**src/rtl/cc_cond_unit_if.sv**
```systemverilog
// E-stage to M-stage bundle for the condition-code unit.
// The master drives the E-stage side; the slave is the unit itself.
interface cc_cond_unit_if #(
  parameter int WIDTH = 64
);
  logic             in_valid;
  logic [WIDTH-1:0] alu_a;
  logic [WIDTH-1:0] alu_b;
  logic [WIDTH-1:0] alu_out;
  logic [1:0]       control;
  logic             set_cc;
  logic             cc_block;
  logic [3:0]       ifun;
  logic             stall;
  logic             bubble;
  logic             e_cnd;
  logic [2:0]       cc;
  logic             m_valid;
  logic [WIDTH-1:0] m_valE;
  logic             m_cnd;

  modport master (
    output in_valid, alu_a, alu_b, alu_out,
    output control, set_cc, cc_block, ifun,
    output stall, bubble,
    input  e_cnd, cc, m_valid, m_valE, m_cnd
  );

  modport slave (
    input  in_valid, alu_a, alu_b, alu_out,
    input  control, set_cc, cc_block, ifun,
    input  stall, bubble,
    output e_cnd, cc, m_valid, m_valE, m_cnd
  );
endinterface

```
**src/rtl/cc_cond_unit.sv**
```systemverilog
// Y86-64 condition codes, jXX/cmovXX condition and
// the E->M pipeline register for valE/cnd.
module cc_cond_unit #(
  parameter int WIDTH = 64
) (
  input logic          clk,
  input logic          rst,
  cc_cond_unit_if.slave bus
);
  localparam int S = WIDTH - 1;

  logic             w_zf;
  logic             w_sf;
  logic             w_of;
  logic             w_cc_we;
  logic             w_lt;
  logic             w_cnd;
  logic [2:0]       r_cc;
  logic             r_m_valid;
  logic [WIDTH-1:0] r_m_valE;
  logic             r_m_cnd;

  assign w_zf = (bus.alu_out == '0);
  assign w_sf = bus.alu_out[S];

  always_comb begin
    w_of = 1'b0;
    case (bus.control)
      2'd0: w_of = (bus.alu_a[S] == bus.alu_b[S]) &&
                   (bus.alu_out[S] != bus.alu_a[S]);
      2'd1: w_of = (bus.alu_a[S] != bus.alu_b[S]) &&
                   (bus.alu_out[S] != bus.alu_b[S]);
      default: w_of = 1'b0;
    endcase
  end

  assign w_cc_we = bus.in_valid & bus.set_cc & ~bus.cc_block &
                   ~bus.stall & ~bus.bubble;

  always_ff @(posedge clk) begin
    if (rst) begin
      r_cc <= 3'b100;
    end else if (w_cc_we) begin
      r_cc <= {w_zf, w_sf, w_of};
    end
  end

  // Condition reads the committed CC, not this cycle's flags
  assign w_lt = r_cc[1] ^ r_cc[0];

  always_comb begin
    w_cnd = 1'b0;
    case (bus.ifun)
      4'd0:    w_cnd = 1'b1;
      4'd1:    w_cnd = w_lt | r_cc[2];
      4'd2:    w_cnd = w_lt;
      4'd3:    w_cnd = r_cc[2];
      4'd4:    w_cnd = ~r_cc[2];
      4'd5:    w_cnd = ~w_lt;
      4'd6:    w_cnd = ~w_lt & ~r_cc[2];
      default: w_cnd = 1'b0;
    endcase
  end

  always_ff @(posedge clk) begin
    if (rst) begin
      r_m_valid <= 1'b0;
      r_m_valE  <= '0;
      r_m_cnd   <= 1'b0;
    end else if (bus.bubble) begin
      r_m_valid <= 1'b0;
      r_m_valE  <= '0;
      r_m_cnd   <= 1'b0;
    end else if (!bus.stall) begin
      r_m_valid <= bus.in_valid;
      r_m_valE  <= bus.alu_out;
      r_m_cnd   <= w_cnd & bus.in_valid;
    end
  end

  assign bus.e_cnd   = w_cnd;
  assign bus.cc      = r_cc;
  assign bus.m_valid = r_m_valid;
  assign bus.m_valE  = r_m_valE;
  assign bus.m_cnd   = r_m_cnd;
endmodule

```
**src/flat_wrapper.sv**
```systemverilog
// flat-port wrapper written by rule: the top's interface ports become plain ports
module cc_cond_unit_flat 
#(
  parameter int WIDTH = 64
)
  (clk, rst, bus_in_valid, bus_alu_a, bus_alu_b, bus_alu_out, bus_control, bus_set_cc, bus_cc_block, bus_ifun, bus_stall, bus_bubble, bus_e_cnd, bus_cc, bus_m_valid, bus_m_valE, bus_m_cnd);
  cc_cond_unit_if #(.WIDTH(WIDTH)) bus_i ();
  input logic clk;
  input logic rst;
  input wire logic [$bits(bus_i.in_valid)-1:0] bus_in_valid;
  input wire logic [$bits(bus_i.alu_a)-1:0] bus_alu_a;
  input wire logic [$bits(bus_i.alu_b)-1:0] bus_alu_b;
  input wire logic [$bits(bus_i.alu_out)-1:0] bus_alu_out;
  input wire logic [$bits(bus_i.control)-1:0] bus_control;
  input wire logic [$bits(bus_i.set_cc)-1:0] bus_set_cc;
  input wire logic [$bits(bus_i.cc_block)-1:0] bus_cc_block;
  input wire logic [$bits(bus_i.ifun)-1:0] bus_ifun;
  input wire logic [$bits(bus_i.stall)-1:0] bus_stall;
  input wire logic [$bits(bus_i.bubble)-1:0] bus_bubble;
  output wire logic [$bits(bus_i.e_cnd)-1:0] bus_e_cnd;
  output wire logic [$bits(bus_i.cc)-1:0] bus_cc;
  output wire logic [$bits(bus_i.m_valid)-1:0] bus_m_valid;
  output wire logic [$bits(bus_i.m_valE)-1:0] bus_m_valE;
  output wire logic [$bits(bus_i.m_cnd)-1:0] bus_m_cnd;
  assign bus_i.in_valid = bus_in_valid;
  assign bus_i.alu_a = bus_alu_a;
  assign bus_i.alu_b = bus_alu_b;
  assign bus_i.alu_out = bus_alu_out;
  assign bus_i.control = bus_control;
  assign bus_i.set_cc = bus_set_cc;
  assign bus_i.cc_block = bus_cc_block;
  assign bus_i.ifun = bus_ifun;
  assign bus_i.stall = bus_stall;
  assign bus_i.bubble = bus_bubble;
  assign bus_e_cnd = bus_i.e_cnd;
  assign bus_cc = bus_i.cc;
  assign bus_m_valid = bus_i.m_valid;
  assign bus_m_valE = bus_i.m_valE;
  assign bus_m_cnd = bus_i.m_cnd;
  cc_cond_unit #(.WIDTH(WIDTH)) u_core (.clk(clk), .rst(rst), .bus(bus_i));
endmodule
```
**config.mk**
```make
export PLATFORM = ihp-sg13g2
export DESIGN_NAME = cc_cond_unit_flat
export DESIGN_NICKNAME = d
export VERILOG_FILES = /design/src/rtl/cc_cond_unit_if.sv /design/src/rtl/cc_cond_unit.sv /design/src/flat_wrapper.sv
export SDC_FILE = /design/constraint.sdc
export NUM_CORES = 1
export LEC_CHECK = 0
export BUFFER_PORTS_ARGS = -buffer_cell sg13g2_buf_2
export CAP_MARGIN = 10
export CELL_PAD_IN_SITES_DETAIL_PLACEMENT = 1
export CELL_PAD_IN_SITES_GLOBAL_PLACEMENT = 1
export CORE_MARGIN = 20
export CORE_UTILIZATION = 30
export DETAILED_ROUTE_END_ITERATION = 10
export GPL_TIMING_DRIVEN = 1
export PLACE_DENSITY = 0.94
export SLEW_MARGIN = 5
export SYNTH_ARGS = -nofsm -noshare
export SYNTH_HDL_FRONTEND = slang
export SYNTH_SLANG_ARGS = --single-unit
```
**constraint.sdc**
```tcl
create_clock -name clk -period 1.05 [get_ports clk]
set_clock_uncertainty 0.15 [all_clocks]
set_input_delay 0.105 -clock clk [delete_from_list [all_inputs] [get_ports clk]]
set_output_delay 0.105 -clock clk [all_outputs]
set_load 0.1 [all_outputs]
```
# Word-level counts from Yosys, hierarchy flattened
# Cells that the tools add are included.
[op_classes]
addsub = 0
n_mul = 0
n_div = 0
magnitude_cmp = 0
n_eq_ne = 11
shifts = 0
mux = 2
n_bitwise = 13
reduce_logical = 6
[ops]
columns = ["cell", "count"]
rows = [
  ["logical NOT 64 bit", 1],
  ["== test 4 x 3 -> 1 bit, second input constant", 3],
  ["== test 4 x 2 -> 1 bit, second input constant", 2],
  ["one-hot mux 1 bit (7 select lines)", 1],
  ["AND 1 bit", 6],
  ["inverter 1 bit", 5],
  ["== test 4 x 1 -> 1 bit, second input constant", 1],
  ["logical NOT 4 bit", 1],
  ["inequality test 1 bit", 3],
  ["== test 2 x 1 -> 1 bit, second input constant", 1],
  ["logical AND 1 bit", 2],
  ["logical NOT 2 bit", 1],
  ["one-hot mux 1 bit (2 select lines)", 1],
  ["OR reduction 2 bit", 1],
  ["== test 1 bit", 1],
  ["OR 1 bit", 1],
  ["bitwise XOR 1 bit", 1],
]
[totals]
ff_bits = 69
latchBits = 0
mem_bits_rw = 0
mem_bits_ro = 0
input_bits = 205
out_inout_bits = 70
elab_cells = 36
n_memories = 0

# Longest topological paths before layout
# Gate-level depths: netlist of run 1.
[depth]
ltp_word = 5
mapped_depth = 5
ltp_nobuf = 4

# Worst setup path after synthesis of run 1
# OpenSTA, ideal clock, no wires.
[synth_timing]
path_kind = "register -> output"
startpoint = "reg u_core.r_cc[0] (netlist: u_core.bus.cc[0])"
endpoint = "out bus_e_cnd"
arrival_ns = 1.501
required_time_ns = 0.795
slack_ns = -0.706
path_stages_with_launch = 5
path_buffers = 0
cell_sequence = "dfrbpq_1 > xor2_1 > o21ai_1 > a221oi_1 > nor2_1"
[synth_between]
elab_chain_cells = 4
[synth_lines]
columns = ["element", "line", "text"]
rows = [
  ["start: declaration", "cc_cond_unit.sv:18", "logic [2:0] r_cc;"],
  ["start signal: assignment", "cc_cond_unit.sv:44", "r_cc <= {w_zf, w_sf, w_of};"],
  ["bitwise XOR 1 bit *", "cc_cond_unit.sv:49", "assign w_lt = r_cc[1] ^ r_cc[0];"],
  ["inverter 1 bit", "cc_cond_unit.sv:59, cc_cond_unit.sv:60", ""],
  ["AND 1 bit", "cc_cond_unit.sv:60", "4'd6: w_cnd = ~w_lt & ~r_cc[2];"],
  ["one-hot mux 1 bit (7 select lines) *", "cc_cond_unit.sv:53", "case (bus.ifun)"],
  ["end: declaration", "flat_wrapper.sv:20", "output wire logic [$bits(bus_i.e_cnd)-1:0] bus_e_cnd;"],
]
# Every way passes the cells marked *; elsewhere a longest branch is shown, timed or not.

# Worst setup path after layout of run 1
[layout_timing]
startpoint = "reg u_core.r_cc[1] (netlist: u_core.bus.cc[1])"
endpoint = "out bus_e_cnd"
# The elaborated chain is that of the path after synthesis.

==> results of run 1 <==
## layout make-up
cell class / count / area [um^2] / area share
Clock buffer: 20 / 414 / 0.0394
Clock inverter: 11 / 59.9 / 0.00570
Inverter: 1 / 5.44 / 0.000518
Multi-Input combinational cell: 246 / 2280 / 0.217
Sequential cell: 69 / 3390 / 0.322
Tie cell: 69 / 501 / 0.0477
Timing Repair Buffer: 338 / 3850 / 0.367
## state kept, by name (all words and copies together) (netlist names)
name and cells:
u_core.bus.cc 3, u_core.bus.m_cnd 1, u_core.bus.m_valE 64, u_core.bus.m_valid 1
## critical path, stage by stage (launching register included)
cell and delay (ns):
dfrbpq_2 0.19, xor2_1 0.12, buf_1 0.10, nor4_2 0.10
a221oi_1 0.06, buf_2 0.10, nor2_2 0.13, buf_16 0.13
## where the power goes
part | internal [mW] | switching [mW] | total (mW)
sequential | 3.64 | 0.0290 | 3.67
clock | 1.21 | 0.780 | 1.99
combinational | 0.466 | 0.577 | 1.04
## worst paths after layout
| path | to | slack [ns] | cells past startpoint |
|---|---|---|---|
| max | bus_e_cnd | -0.46 | 7 |
| min | u_core.bus.m_valE[30] | 0.01 | 5 |
| max reg2reg | u_core.bus.m_cnd | -0.04 | 7 |
| min reg2reg | u_core.bus.m_valE[13] | 0.15 | 2 |
## cells by family after synthesis
group / after synthesis / share of synthesized area
simple gates: 171 / 0.258
compound gates: 71 / 0.114
flops: 69 / 0.586
buf+inv: 23 / 0.0302
xor+xnor: 2 / 0.00503
mux: 2 / 0.00629
other cells: 1 / 0.00126
## placed cells by master, fill, tap and decap left out, drive strengths merged
master       Yosys  final
or3              1      1
buf             22    281
a221oi           1      1
a21oi           67     67
nor2b            2      2
or4              1      1
and3             1      1
o21ai            3      3
tiehi            1     69
xor2             2      2
mux2             2      2
inv              1     12
nand4            4      4
nor4            17     17
nand2           65     65
or2              1      1
nand2b          68     68
and2             2      2
nor2             5      5
nand3            2      2
dlygate4sd3      0     77
nand3b           2      2
dfrbpq          69     69
## repair_timing
item / in CTS / in global routing
hold buffers: 75 / 21
endpoints found under the setup margin: 5 / 97
pin swaps: 3 / 12
endpoints found under the hold margin: 69 / 24
setup buffers: 1 / 5
resized for setup: 5 / 46
## routing by layer
layer	vias up	track usage	part of all wire	routed length, um
Metal2	1744	0.239	0.60	12700
Metal4	0	0.00128	0.024	500
Metal1	1948	-	-	-
Metal3	72	0.121	0.38	8040
Metal5	-	0	0	0
## per-stage QoR
stage          hold slack, ns  TNS [ns]   util  area, um^2  total power [mW]
5_1_grt               0.00386    -0.737  0.574       10500              6.92
4_1_cts               0.00642     -1.38  0.555       10200              6.68
2_1_floorplan         0.00484    -0.315      -        6270              4.16
3_5_place_dp            0.114    -0.558  0.460        8420              4.51
6_report               0.0105    -0.621  0.574       10500              6.70
3_3_place_gp            0.111    -0.312  0.459        8390              4.48
==> flow_summary.yaml, run 1 <==
synth:
  yosysSeqAreaShare: 0.586
  synth_commonest_cells: "dfrbpq_1, nand2b_1, a21oi_1, nand2_1, buf_1"
  post_synthesis_cell_area_um2: 5770
  synthFlopType: "dfrbpq_1"
  synth_largest_area_cell: "dfrbpq_1"
  synthesis.yosys.warnings: 1
  yosysTopAreaCellShare: 0.586
  ys_seq_elements: 69
  cell_types_occupying_the_most_area_after_synthesis: "dfrbpq_1, nand2b_1, a21oi_1"
  synthesis.area_per_instance_um2: 17.0
  synthMostInstantiatedCell: "dfrbpq_1"
  yosys.cell_types.count: 26
  cells_after_synth: 339
cells_and_area:
  antenna-diode-count: 0
  stdcell_count: 754
  area_growth_pct: 82.1
  finalNetCount: 947
  final.fill_count: 1247
  drive_gt1_frac: 0.281
clock_tree:
  cts_max_path_buffers: 2
  cts-root-buf: "buf_4"
  clk_transition_reported_paths_ns: 0.03
  htree_levels: 4
  tritoncts: "done"
  cts_buffers: 17
  cts_sinks: 69
  worst_skew_pair.late_latency_ns: 0.33
detailed_routing:
  initialDrtViolationCount: 159
  route.detailed.wl_per_inst_um: 28.2
  detail-route-antenna-nets: 0
  dr_total_vias: 3764
  remaining_drc_errors: 0
  dr.pass1.iters: 4
  wirelength_um: 21200
  route.detailed.vias_per_inst: 4.99
worst_setup_path:
  timing.critical_path.to_type: "primary output"
  timing.rr.start: "u_core.bus.cc[1]"
  required_ns: 0.79
  worstSetupStartpoint: "u_core.bus.cc[1]"
  path_max_fanout: 3
  timing.setup.critical_path_class: "reg -> out"
  critPathLaunchType: "flip-flop"
  timing.critical_path.arrival_ns: 1.25
outcome:
  violations: "max-fanout violations, negative setup slack"
  status: "finished with violations"
global_routing:
  gr-usage-all-layers: 0.0869
  first_global_vias: 3956
  grt_pass1_wl_um: 30300
  grt_start_max_net_pins: 17
  antenna_found_initial: 0
  grt_overflow: 0
floorplanning:
  chipHeight_um: 179
  floorplan.initialDensity: 0.315
  rows: 35
  taps: 0
  die-width_um: 179
  dieArea_um2: 31900
  standard_cell_core_area_um2: 18300
  design.portCount: 275
place:
  port_buffers: 148
  dp_hpwl_um: 15100
  place_worst_setup_slack_ns: -0.285
  gpl.final_weighted_congestion: 0.566
  dpl.cell_count: 640
timing:
  final.setup.worst_slack_ns: -0.456
  grt_setup_unrepaired: "yes"
  fmax_mhz: 664
  report.final.setup_viol: 3
  slew-limit-headroom: 0.863
  finalHoldViolCount: 0
  post_layout_minimum_cycle_time_ns: 1.51
  timing_max_transition_violations_final: 0
  drv_fanout: 1
  fin_crit_share: 1.43
  max_slew.worst_pin.slew_ns: 0.343
power:
  vdd_drop_max_mv: 21.1
  power_leakage_nw: 494
  power_per_cell_area_nw_per_um2: 638
run:
  max_cap_check_violation_count: 0
min_path:
  min-delay-path-class: "in -> reg"
  timing.hold.worst.start: "bus_stall"
Note: power is estimated with default switching activity, not from simulation.
==> run 2: changes to the inputs <==
==> constraint.sdc (replaced) <==
create_clock -name clk -period 1.4 [get_ports clk]
set_clock_uncertainty 0.15 [all_clocks]
set_input_delay 0.14 -clock clk [delete_from_list [all_inputs] [get_ports clk]]
set_output_delay 0.14 -clock clk [all_outputs]
set_load 0.1 [all_outputs]
==> flow_summary.yaml, run 2 (synthesized netlist as in run 1, its figures left out) <==
clock_tree:
  cts-root-buf: "buf_4"
  htree_levels: 4
  cts_sinks: 69
  cts_max_path_buffers: 2
  clk_transition_reported_paths_ns: 0.03
  tritoncts: "done"
  worst_skew_pair.late_latency_ns: 0.33
  cts_buffers: 17
worst_setup_path:
  timing.setup.critical_path_class: "reg -> out"
  worstRegToRegCells: 6
  critPathLaunchType: "flip-flop"
  timing.critical_path.arrival_ns: 1.24
  r2r-end: "u_core.bus.m_cnd"
  max_stage_delay_ns: 0.19
  cpLargestDelayFamily: "compound AO/OA/AOI/OAI gates"
  timing.critical_path.to_type: "primary output"
  required_ns: 1.11
  r2r_setup_slack_ns: 0.23
  crit_chain: "xor2_1 > o21ai_1 > a221oi_1 > buf_2 > nor2_2 > buf_8"
  slowest_stage: "dfrbpq_2"
  worst-path-buf-inv: 2
  path_max_fanout: 3
  timing.rr.start: "u_core.bus.cc[0]"
cells_and_area:
  final.fill_count: 1285
  layout.cells.most_common: "buf_2"
  drive_gt1_frac: 0.265
  finalNetCount: 875
  area_growth_pct: 66.1
  final_cell_mix: "buf_2, dlygate4sd3_1, tiehi"
  antenna-diode-count: 0
  fin_area_um2: 9580
  largest_register_ff_count: 64
  stdcell_count: 683
detailed_routing:
  route.detailed.wl_per_inst_um: 29.8
  dr_total_vias: 3475
  route.detailed.vias_per_inst: 5.09
  wirelength_um: 20400
  remaining_drc_errors: 0
  wl_metal4_um: 696
  initialDrtViolationCount: 128
  dr_wl_metal3_um: 7480
  detail-route-antenna-nets: 0
  wl_metal2_um: 12200
  dr.pass1.iters: 4
place:
  place_worst_setup_slack_ns: 0.0166
  dpl.cell_count: 568
  dpl-instance-area_um2: 7720
  dp_hpwl_um: 14300
  port_buffers: 148
  gpl.final_weighted_congestion: 0.567
floorplanning:
  floorplan.initialDensity: 0.315
  chipHeight_um: 179
  standard_cell_core_area_um2: 18300
  die-width_um: 179
  taps: 0
  dieArea_um2: 31900
  rows: 35
  design.portCount: 275
global_routing:
  first_global_vias: 3699
  grt_pass1_wl_um: 29000
  gr-usage-all-layers: 0.0846
  antenna_found_initial: 0
  grt_start_max_net_pins: 17
  grt_overflow: 0
power:
  power_per_cell_area_nw_per_um2: 518
  totalPowerFinal_mw: 4.97
  power_leakage_nw: 543
  vdd_drop_max_mv: 6.01
min_path:
  holdPathEnd: "u_core.bus.m_valE[38]"
  number_of_cells_on_the_worst_hold_path: 4
  timing.hold.worst.start: "bus_stall"
  min-delay-path-class: "in -> reg"
timing:
  finalHoldViolCount: 0
  grt_setup_unrepaired: "yes"
  fin_crit_share: 1.09
  drv_fanout: 1
  final.setup.worst_slack_ns: -0.127
  fmax_mhz: 655
  final_hold_slack_ns: 0.0215
  post_layout_minimum_cycle_time_ns: 1.53
  slew-limit-headroom: 0.906
  max_slew.worst_pin.slew_ns: 0.237
  timing_max_transition_violations_final: 0
  report.final.setup_viol: 1
outcome:
  violations: "max-fanout violations, negative setup slack"
  status: "finished with violations"
run:
  max_cap_check_violation_count: 0
## run 2: report_power, final
part / internal [mW] / switching [mW]
registers: 2.73 / 0.0206
logic: 0.280 / 0.412
clock network: 0.916 / 0.605
total: 3.93 / 1.04
## run 2: how the worst max path moves through the flow
stage / from / slack [ns] / endpoint / depth (start not counted)
after global placement: bus_alu_out[44] / 0.05 / u_core.bus.cc[2] / 6
after floorplan: u_core.bus.cc[0] / 0.07 / bus_e_cnd / 4
after CTS: u_core.bus.cc[1] / -0.05 / bus_e_cnd / 6
after global routing: u_core.bus.cc[0] / -0.17 / bus_e_cnd / 6
after detailed placement: bus_alu_out[44] / 0.02 / u_core.bus.cc[2] / 6
final: u_core.bus.cc[0] / -0.13 / bus_e_cnd / 6
## run 2: per-layer routing
| layer | vias up | share of wire | track usage |
|---|---|---|---|
| Metal1 | 1808 | - | - |
| Metal2 | 1592 | 0.60 | 0.238 |
| Metal3 | 75 | 0.37 | 0.109 |
| Metal4 | 0 | 0.034 | 0.00771 |
| Metal5 | - | 0 | 0 |
## run 2: worst register-to-register path, stage by stage, from the launching register on
cell and delay (ns):
dfrbpq_2 0.19, xor2_1 0.15, o21ai_1 0.11, a221oi_1 0.18
buf_2 0.14, buf_1 0.08, o21ai_1 0.06
## run 2: timing repair
item / in CTS / in global routing
hold buffers: 76 / 0
setup endpoints to repair: 1 / 4
setup buffers: 5 / 3
gates cloned: 0 / 0
hold endpoints to repair: 69 / 0
pin swaps: 4 / 5
gates resized for setup: 2 / 7
## run 2: metrics by stage
stage / setup TNS, ns / utilization
after floorplan: 0 / -
after detailed placement: 0 / 0.422
after CTS: -0.0667 / 0.519
after global placement: 0 / 0.422
final: -0.127 / 0.524
after global routing: -0.171 / 0.524
## run 2: area by class of cell
cell class                      count  area, um^2  area share
Sequential cell                    69        3390       0.353
Multi-Input combinational cell    246        2260       0.236
Clock inverter                     11        59.9     0.00625
Timing Repair Buffer              266        2940       0.307
Inverter                            1        5.44    0.000568
Tie cell                           69         501      0.0523
Clock buffer                       21         421      0.0439
